$ cat src/rtl/remote_comm.sv
// Host-side command sender: ships a 16-bit command as two UART bytes (high first),
// then waits for a one-byte reply. Optional response timeout under RESP_TIMEOUT_EN.
module uart #(
  parameter int BAUD_DIV = 2604
) (
  input  logic       clk,
  input  logic       rst_n,
  input  logic       RX,
  input  logic       trmt,
  input  logic [7:0] tx_data,
  input  logic       clr_rdy,
  output logic       TX,
  output logic       tx_done,
  output logic       rdy,
  output logic [7:0] rx_data
);
  localparam int BW = $clog2(BAUD_DIV + 1);

  logic [9:0]    tx_sh_q;
  logic [BW-1:0] tx_baud_q;
  logic [3:0]    tx_bit_q;
  logic          tx_busy_q, tx_done_q;

  // Shift register refills with ones, so the line rests high between frames.
  always_ff @(posedge clk or negedge rst_n) begin
    if (!rst_n) begin
      tx_sh_q   <= '1;
      tx_baud_q <= '0;
      tx_bit_q  <= '0;
      tx_busy_q <= 1'b0;
      tx_done_q <= 1'b0;
    end else if (trmt) begin
      tx_sh_q   <= {1'b1, tx_data, 1'b0};
      tx_baud_q <= '0;
      tx_bit_q  <= '0;
      tx_busy_q <= 1'b1;
      tx_done_q <= 1'b0;
    end else if (tx_busy_q) begin
      if (tx_baud_q == BW'(BAUD_DIV - 1)) begin
        tx_baud_q <= '0;
        tx_sh_q   <= {1'b1, tx_sh_q[9:1]};
        tx_bit_q  <= tx_bit_q + 4'd1;
        if (tx_bit_q == 4'd9) begin
          tx_busy_q <= 1'b0;
          tx_done_q <= 1'b1;
        end
      end else begin
        tx_baud_q <= tx_baud_q + BW'(1);
      end
    end
  end

  assign TX      = tx_sh_q[0];
  assign tx_done = tx_done_q;

  logic          rx_meta_q, rx_sync_q, rx_busy_q, rdy_q;
  logic [BW-1:0] rx_cnt_q;
  logic [3:0]    rx_bit_q;
  logic [7:0]    rx_sh_q, rx_data_q;

  // Bit 0 is the start bit (re-checked mid-bit to reject glitches), 9 is the stop bit.
  always_ff @(posedge clk or negedge rst_n) begin
    if (!rst_n) begin
      rx_meta_q <= 1'b1;
      rx_sync_q <= 1'b1;
      rx_busy_q <= 1'b0;
      rx_cnt_q  <= '0;
      rx_bit_q  <= '0;
      rx_sh_q   <= '0;
      rx_data_q <= '0;
      rdy_q     <= 1'b0;
    end else begin
      rx_meta_q <= RX;
      rx_sync_q <= rx_meta_q;
      if (clr_rdy) rdy_q <= 1'b0;
      if (!rx_busy_q && !rx_sync_q) begin
        rx_busy_q <= 1'b1;
        rx_cnt_q  <= BW'(BAUD_DIV / 2);
        rx_bit_q  <= '0;
      end else if (rx_busy_q) begin
        if (rx_cnt_q != '0) begin
          rx_cnt_q <= rx_cnt_q - BW'(1);
        end else begin
          rx_cnt_q <= BW'(BAUD_DIV - 1);
          if (rx_bit_q == 4'd0 && rx_sync_q) begin
            rx_busy_q <= 1'b0;
          end else if (rx_bit_q == 4'd9) begin
            rx_busy_q <= 1'b0;
            rx_data_q <= rx_sh_q;
            rdy_q     <= 1'b1;
          end else begin
            if (rx_bit_q != 4'd0) rx_sh_q <= {rx_sync_q, rx_sh_q[7:1]};
            rx_bit_q <= rx_bit_q + 4'd1;
          end
        end
      end
    end
  end

  assign rdy     = rdy_q;
  assign rx_data = rx_data_q;
endmodule

module remote_comm #(
  parameter int BAUD_DIV       = 2604,
  parameter int TIMEOUT_CYCLES = 2**20
) (
  input  logic        clk,
  input  logic        rst_n,
  input  logic        snd_cmd,
  input  logic [15:0] cmd,
  input  logic        RX,
  output logic        TX,
  output logic        busy,
  output logic        cmd_snt,
  output logic [7:0]  resp,
  output logic        resp_rdy
`ifdef RESP_TIMEOUT_EN
  ,output logic       resp_timeout
`endif
);
  typedef enum logic [1:0] {IDLE, TX_HIGH, TX_LOW, WAIT_RESP} state_t;

  state_t      state_q, state_d;
  logic [15:0] hold_q;
  logic        cmd_snt_q, resp_rdy_q;
  logic [7:0]  resp_q;
  logic        trmt, tx_done, rdy, clr_rdy;
  logic [7:0]  tx_data, rx_data;
  logic        accept, snt_set, capture, expire;

  uart #(.BAUD_DIV(BAUD_DIV)) u_uart (
    .clk(clk), .rst_n(rst_n), .RX(RX), .trmt(trmt), .tx_data(tx_data),
    .clr_rdy(clr_rdy), .TX(TX), .tx_done(tx_done), .rdy(rdy), .rx_data(rx_data)
  );

`ifdef RESP_TIMEOUT_EN
  localparam int CW = $clog2(TIMEOUT_CYCLES + 1);
  logic [CW-1:0] to_cnt_q;
  logic          resp_timeout_q;

  always_ff @(posedge clk or negedge rst_n) begin
    if (!rst_n)                                        to_cnt_q <= '0;
    else if (state_q == TX_LOW && state_d == WAIT_RESP) to_cnt_q <= '0;
    else if (state_q == WAIT_RESP)                      to_cnt_q <= to_cnt_q + CW'(1);
  end

  always_ff @(posedge clk or negedge rst_n) begin
    if (!rst_n)      resp_timeout_q <= 1'b0;
    else if (accept) resp_timeout_q <= 1'b0;
    else if (expire) resp_timeout_q <= 1'b1;
  end

  assign expire       = (state_q == WAIT_RESP) && !rdy && (to_cnt_q == CW'(TIMEOUT_CYCLES - 1));
  assign resp_timeout = resp_timeout_q;
`else
  assign expire = 1'b0;
`endif

  // Any byte arriving outside WAIT_RESP is flushed so it cannot pose as the reply.
  always_comb begin
    state_d = state_q;
    trmt    = 1'b0;
    tx_data = 8'h00;
    clr_rdy = 1'b0;
    accept  = 1'b0;
    snt_set = 1'b0;
    capture = 1'b0;
    case (state_q)
      IDLE: begin
        clr_rdy = rdy;
        if (snd_cmd) begin
          accept  = 1'b1;
          trmt    = 1'b1;
          tx_data = cmd[15:8];
          clr_rdy = 1'b1;
          state_d = TX_HIGH;
        end
      end
      TX_HIGH: begin
        clr_rdy = rdy;
        if (tx_done) begin
          trmt    = 1'b1;
          tx_data = hold_q[7:0];
          state_d = TX_LOW;
        end
      end
      TX_LOW: begin
        clr_rdy = rdy;
        if (tx_done) begin
          snt_set = 1'b1;
          state_d = WAIT_RESP;
        end
      end
      WAIT_RESP: begin
        if (rdy) begin
          capture = 1'b1;
          clr_rdy = 1'b1;
          state_d = IDLE;
        end else if (expire) begin
          state_d = IDLE;
        end
      end
      default: state_d = IDLE;
    endcase
  end

  always_ff @(posedge clk or negedge rst_n) begin
    if (!rst_n) begin
      state_q    <= IDLE;
      hold_q     <= '0;
      cmd_snt_q  <= 1'b0;
      resp_rdy_q <= 1'b0;
      resp_q     <= '0;
    end else begin
      state_q <= state_d;
      if (accept) begin
        hold_q     <= cmd;
        cmd_snt_q  <= 1'b0;
        resp_rdy_q <= 1'b0;
      end
      if (snt_set) cmd_snt_q <= 1'b1;
      if (capture) begin
        resp_q     <= rx_data;
        resp_rdy_q <= 1'b1;
      end
    end
  end

  assign busy     = (state_q != IDLE);
  assign cmd_snt  = cmd_snt_q;
  assign resp     = resp_q;
  assign resp_rdy = resp_rdy_q;
endmodule

$ cat config.mk
export PLATFORM = asap7
export DESIGN_NAME = remote_comm
export DESIGN_NICKNAME = d
export VERILOG_FILES = /design/src/rtl/remote_comm.sv
export SDC_FILE = /design/constraint.sdc
export NUM_CORES = 1
export LEC_CHECK = 0
export BUFFER_PORTS_ARGS = -buffer_cell BUFx4_ASAP7_75t_R
export CORE_ASPECT_RATIO = 1.25
export CORE_UTILIZATION = 55
export CORNER = BC
export CTS_CLUSTER_SIZE = 20
export DETAILED_ROUTE_END_ITERATION = 8
export PLACE_DENSITY = 0.79
export SLEW_MARGIN = 20
export SYNTH_ARGS = -nofsm -noshare
export SYNTH_HDL_FRONTEND = slang
export SYNTH_SLANG_ARGS = --single-unit
$ cat constraint.sdc
# times in ps, capacitances in fF
create_clock -name clk -period 210 [get_ports clk]
set_input_delay 10.5 -clock clk [delete_from_list [all_inputs] [get_ports clk]]
set_output_delay 10.5 -clock clk [all_outputs]
set_load 1 [all_outputs]
==> results of run 1 <==
## flip-flops by register name (all words and copies together) (netlist names), 2 cells and up
| register | count |
|---|---|
| u_uart.rx_cnt_q | 12 |
| u_uart.tx_baud_q | 12 |
| u_uart.tx_sh_q | 9 |
| hold_q | 8 |
| resp | 8 |
| u_uart.rx_data | 8 |
| u_uart.rx_sh_q | 8 |
| u_uart.rx_bit_q | 4 |
| u_uart.tx_bit_q | 4 |
| state_q | 2 |
## layout by cell type (no fill, tap or decap), drive strengths merged, types with 2 or more instances in the layout
master       n
BUF        101
DFFASRHQN   83
TIEHI       83
AND3        48
INV         41
NAND2       36
AOI21       34
OA21        30
AO21        24
AND4        15
OR3         15
NOR2        12
OAI21       10
OR4          8
AND2         8
OR2          7
OA211        4
AND5         4
XNOR2        4
XOR2         3
OR5          2
## power breakdown
group          total, mW  internal, mW  switching (mW)
registers          0.516         0.466          0.0505
clock network      0.375         0.156           0.218
logic              0.215         0.112           0.103
## worst min path at each step
stage,end,slack [ps],depth (start not counted),from
finish,hold_q[5],2,4,cmd[5]
global placement,u_uart.rx_meta_q,17,1,RX
detailed placement,u_uart.rx_meta_q,17,1,RX
CTS,hold_q[5],1,4,cmd[5]
global route,hold_q[3],1,4,cmd[3]
floorplan,u_uart.rx_meta_q,-15,0,rst_n
## metal layers
metal	share of wire	up-vias
M7	0	-
M6	0	0
M5	0.020	0
M4	0.090	21
M3	0.53	227
M2	0.36	2400
M1	-	1659
## critical path, delay by kind of cell, from the launching register on
| kind | cells | cell delay (ps) |
|---|---|---|
| AND/OR/NAND/NOR | 4 | 106 |
| flip-flops | 1 | 63 |
| AO/OA/AOI/OAI | 1 | 21 |
## cell type report
type | instances | area [sq um] | area share
Tie cell | 83 | 3.63 | 0.0478
Timing Repair Buffer | 90 | 8.11 | 0.107
Multi-Input combinational cell | 269 | 27.0 | 0.356
Tap cell | 86 | 2.51 | 0.0330
Clock inverter | 5 | 0.437 | 0.00576
Inverter | 36 | 1.57 | 0.0207
Sequential cell | 83 | 31.5 | 0.414
Clock buffer | 11 | 1.22 | 0.0161
## per-stage QoR
stage | instance area [sq um] | hold slack (ps) | cells | total power, mW | utilization
after floorplan | 65.2 | -15.3 | 490 | 0.675 | -
after global placement | 72.1 | 16.7 | 617 | 0.726 | 0.661
after detailed placement | 72.1 | 16.8 | 617 | 0.731 | 0.661
after CTS | 75.7 | 1.03 | 660 | 1.11 | 0.694
after global routing | 75.9 | 1.07 | 663 | 1.14 | 0.696
final | 75.9 | 2.42 | 663 | 1.11 | 0.696
## Yosys cell counts (all sizes together)
library cell / count
AND2: 8
AND3: 48
AND4: 15
AND5: 4
AO21: 24
AO221: 1
AO32: 1
AOI21: 34
AOI211: 1
BUF: 19
DFFASRHQN: 83
INV: 36
NAND2: 36
NAND3: 1
NOR2: 12
OA21: 30
OA211: 4
OAI21: 10
OAI22: 1
OR2: 7
OR3: 15
OR4: 8
OR5: 2
TIEHI: 1
XNOR2: 4
XOR2: 3
## repair_timing
item | CTS | global route
setup endpoints to repair | 0 | 1
hold buffers | 27 | 0
setup buffers | 0 | 3
hold endpoints to repair | 58 | 0
## cells by family (layout without fill, tap and decap cells)
kind of cell / Yosys count / after routing
xor+xnor: 7 / 7
flops: 83 / 83
compound gates: 106 / 106
buf+inv: 55 / 142
simple gates: 156 / 156
other cells: 1 / 83
==> impl_metrics.json, run 1 <==
{
  "antenna-diode-count": 0,
  "drive_gt1_frac": 0.282,
  "worstMarginPinSlew_ps": 128,
  "ioPinCount": 32,
  "setup_tns_ps": 0,
  "rrSetupSlack_ps": 4,
  "worst_slack_ps": 4.01,
  "grt_util_m4": 0.0209,
  "yosys_warnings": 1,
  "ir_worst_vdd_v": 0.00518,
  "slowest_stage": "DFFASRHQNx1",
  "outcome": "completed",
  "pre_cts_slack_ps": 8.59,
  "synth.cell_area_sq_um": 61.6,
  "grt_pass1_vias": 4080,
  "rows": 43,
  "crit_start": "state_q[0]",
  "yosys.area.top_type_share": 0.511,
  "ctsHtreeMaxLevel": 3,
  "wl_m4_um": 93,
  "worstReg2RegEnd": "u_uart.tx_done",
  "die_x_um": 11.5,
  "grtUsagem3": 0.177,
  "path_cells": "OR2x2, OR2x2, AND2x2, AND5x1, AO32x1",
  "synth_compound_area_frac": 0.184,
  "syn2layout_area_growth_pct": 23.3,
  "clock.fmax_mhz": 4850,
  "drtIter0Drc": 133,
  "gr-usage-m2": 0.191,
  "setup_viol": 0,
  "viasPerCell": 6.50,
  "cpMostUsedCell": "OR2x2",
  "holdCritPathClass": "in2reg",
  "gp_congestion": 0.576,
  "skew_ps": 3.38,
  "min_period_ps": 206,
  "m3WireLength_um": 547,
  "initial_utilization": 0.565,
  "worstRegToRegCells": 5,
  "synth_comb_area_leader": "simple AND/OR/NAND/NOR gates",
  "grt_setup_unrepaired": "no",
  "setup.worst_path.end_class": "flop",
  "dp_hpwl_um": 744,
  "nFillCells": 568,
  "hold_viol_final": 0,
  "cts-root-buf": "BUFx4",
  "fin_crit_sh": 0.981,
  "syn_inst": 408,
  "critPathMaxStageDelay_ps": 63,
  "grt_start_max_net_pins": 36,
  "cts_resized": 0,
  "clockBufferDepth": 2,
  "slew_headroom": 0.602,
  "cts-buffers-inserted": 9,
  "core_area_sq_um": 109,
  "grt_usage": 0.0843,
  "first_pass_iters": 3,
  "die_height_um": 13.8,
  "avgSynthCellArea_sq_um": 0.151,
  "leakage_nw": 41.6,
  "startpoint_type": "flop",
  "ys_seq_area_frac": 0.511,
  "synth-simple-area-share": 0.236,
  "synth-xor-area-share": 0.0185,
  "cts.sinks": 83,
  "drc": 0,
  "grt_pass1_wl_mm": 1.79,
  "critPathCapture": "u_uart.tx_done",
  "ant_nets": 0,
  "busiest_layer": "M2",
  "synth_largest_area_cell": "DFFASRHQNx1",
  "layout.nets": 592,
  "ys_seq_elements": 83,
  "wl_m2_um": 377,
  "timing_worst_setup_path_type": "reg2reg",
  "wl_mm": 1.04,
  "synth.distinct_cells": 32,
  "slew_viol_final": 0,
  "portBuffers": 31,
  "worstPathArrival_ps": 240,
  "r2r-start": "state_q[0]",
  "cts_tree": "done",
  "clock_latency_ps": 48,
  "critPathMaxFanout": 10,
  "wire_per_inst_um": 1.57,
  "yosys-top-cells-area": "DFFASRHQNx1 51%, AND3x1 6.8%, AOI21x1 6.4%, NAND2x1 5.0%, OA21x2 5.0%",
  "max-cap-violations": 0,
  "synth_fa_ha_area_frac": 0,
  "path_clk_slew_ps": 20,
  "vias": 4307,
  "grt_overflow": 0,
  "worstPathRequired_ps": 244,
  "power_density_nw_per_um2": 14600,
  "die_area_sq_um": 159
}
Power figures use the tool's default switching activity.
==> run 2, diff against run 1 <==
Settings changed: SYNTH_HIERARCHICAL set to 1, SYNTH_MINIMUM_KEEP_SIZE set to 0.
==> impl_metrics.json, run 2 <==
{
  "setup.worst_path.end_class": "flop",
  "setup_viol": 0,
  "grt_start_max_net_pins": 38,
  "syn_inst": 431,
  "outcome": "completed",
  "ioPinCount": 32,
  "grt_overflow": 0,
  "setup_tns_ps": 0,
  "critPathMaxStageDelay_ps": 50,
  "die_height_um": 14.0,
  "postCtsSetupRepairBufs": 0,
  "rows": 44,
  "ant_nets": 0,
  "syn2layout_area_growth_pct": 22.4,
  "dp_cells": 644,
  "portBuffers": 31,
  "path_clk_slew_ps": 17,
  "path_cells": "INVx1, OR5x1, OR5x1, XOR2x2, AND2x4",
  "yosys.area.top_type_share": 0.499,
  "fin_area_sq_um": 77.1,
  "fin_crit_sh": 0.970,
  "grt_setup_unrepaired": "no",
  "grt_util_m4": 0.0185,
  "slowest_stage": "DFFASRHQNx1",
  "avgSynthCellArea_sq_um": 0.146,
  "viasPerCell": 6.52,
  "grt_pass1_vias": 4209,
  "die_area_sq_um": 162,
  "max-cap-violations": 0,
  "layout.nets": 611,
  "cp_num_buf_inv": 1,
  "ctsHtreeMaxLevel": 3,
  "synth_largest_area_cell": "DFFASRHQNx1",
  "yosys-top-cells-area": "DFFASRHQNx1 50%, AO21x1 5.4%, AND3x1 4.6%, NAND2x1 4.2%, OA21x2 3.9%",
  "first_pass_iters": 4,
  "clock_latency_ps": 47,
  "async_flop_share": 1.00,
  "min_period_ps": 204,
  "drive_gt1_frac": 0.278,
  "dp_hpwl_um": 789,
  "ir_worst_vdd_v": 0.00638,
  "ys_seq_area_frac": 0.499,
  "gr-usage-m2": 0.176,
  "largest_registers": "u_uart/rx_cnt_q: 12 flops, u_uart/tx_baud_q: 12 flops, u_uart/tx_sh_q: 9 flops",
  "timing_worst_setup_path_type": "reg2reg",
  "synth.cell_area_sq_um": 63.0,
  "cts-buffers-inserted": 9,
  "power_density_nw_per_um2": 17100,
  "antenna-diode-count": 0,
  "worstPathArrival_ps": 239,
  "core_area_sq_um": 113,
  "startpoint_type": "flop",
  "busiest_layer": "M3",
  "yosys_warnings": 33,
  "grt_usage": 0.0864,
  "cts_tree": "done",
  "cts.sinks": 83,
  "worst_slack_ps": 6.40,
  "grtUsagem3": 0.196,
  "synth_most_common_cell": "DFFASRHQNx1",
  "synth_flop_cell": "DFFASRHQNx1",
  "critPathMaxFanout": 5,
  "clockBufferDepth": 2,
  "slew_viol_final": 0,
  "wl_mm": 1.10,
  "place_area_sq_um": 73.4,
  "hold_viol_final": 0,
  "stdcell_count": 682,
  "vias": 4446,
  "wire_per_inst_um": 1.61,
  "initial_utilization": 0.558,
  "skew_ps": 2.81,
  "synth.distinct_cells": 36,
  "cts-root-buf": "BUFx4",
  "cpMostUsedCell": "OR5x1",
  "drc": 0,
  "leakage_nw": 40.6,
  "yosys-top-cells-count": "83 x DFFASRHQNx1, 52 x INVx1, 39 x AO21x1",
  "drtIter0Drc": 90,
  "worstMarginPinSlew_ps": 118,
  "crit_family": "simple AND/OR/NAND/NOR gates",
  "clock.fmax_mhz": 4910,
  "pre_cts_slack_ps": 8.16,
  "grt_pass1_wl_mm": 1.85,
  "utilization": 0.683,
  "most-common-layout-cells": "83 x DFFASRHQNx1, 83 x TIEHIx1, 51 x INVx1",
  "power_mw": 1.32,
  "worstPathRequired_ps": 245,
  "gp_congestion": 0.539,
  "whs_ps": 4.11,
  "slew_headroom": 0.630,
  "ys_seq_elements": 83,
  "die_x_um": 11.6,
  "holdCritPathClass": "in2reg"
}
run 2: cell count changes in the layout (fill, tap and decap cells not counted), moves of 5 or more:
cell,before,now
AND2x2,7,18
AND3x1,48,33
AND4x1,15,8
AO21x1,24,39
AO32x1,1,10
AOI21x1,34,20
INVx1,36,51
NAND2x1,35,30
NOR2x1,12,21
OA21x2,30,24
run 2: cell type report:
| type | count | area (sq um) |
|---|---|---|
| clock buffers | 14 | 1.97 |
| fillers | 563 | 35.8 |
| inverters | 52 | 2.33 |
| multi-input cells | 274 | 27.3 |
| flip-flops and latches | 83 | 31.5 |
| well taps | 88 | 2.57 |
| tie cells | 83 | 3.63 |
| repair buffers | 88 | 7.92 |
run 2: final timing paths:
path | from | endpoint | slack (ps) | cells past startpoint
setup / recovery | u_uart/tx_baud_q[2] | u_uart/tx_bit_q[2] | 6 | 5
hold / removal | snd_cmd | resp_rdy | 4 | 4
setup reg to reg | u_uart/tx_baud_q[2] | u_uart/tx_bit_q[2] | 6 | 5
hold reg to reg | u_uart/rx_meta_q | u_uart/rx_sync_q | 32 | 1
max in group asynchronous | rst_n | u_uart/rx_sh_q[3] | 129 | 5
min in group asynchronous | rst_n | u_uart/rx_cnt_q[5] | 9 | 4
run 2: repair_timing:
| item | in CTS | in global routing |
|---|---|---|
| hold buffers | 23 | 1 |
| endpoints found under the hold margin | 53 | 1 |
| gates resized for setup | 0 | 0 |
| setup endpoints to repair | 0 | 0 |
run 2: cell families (layout without fill, tap and decap cells):
kind of cell | after synthesis | count (layout) | share of synthesized area
compound gates | 114 | 114 | 0.191
other cells | 2 | 83 | 0.00139
xor+xnor | 5 | 5 | 0.0127
flops | 83 | 83 | 0.499
buf+inv | 72 | 154 | 0.0680
simple gates | 155 | 155 | 0.227
run 2: worst min-delay path: cells and delay by family:
| kind | cells | cell delay (ps) |
|---|---|---|
| AOI/OAI and AO/OA | 1 | 16 |
| buffers and inverters | 1 | 16 |
| and+or+nand+nor | 2 | 21 |
run 2: report_power, final:
part,internal [mW],total (mW),switching (mW)
logic,0.181,0.324,0.143
clock network,0.241,0.431,0.190
registers,0.507,0.561,0.0546
run 2: per-layer routing:
layer / vias up / routed length, um
M7: - / 0
M6: 0 / 0
M5: 0 / 38
M4: 39 / 67
M3: 225 / 615
M2: 2473 / 377
M1: 1709 / -
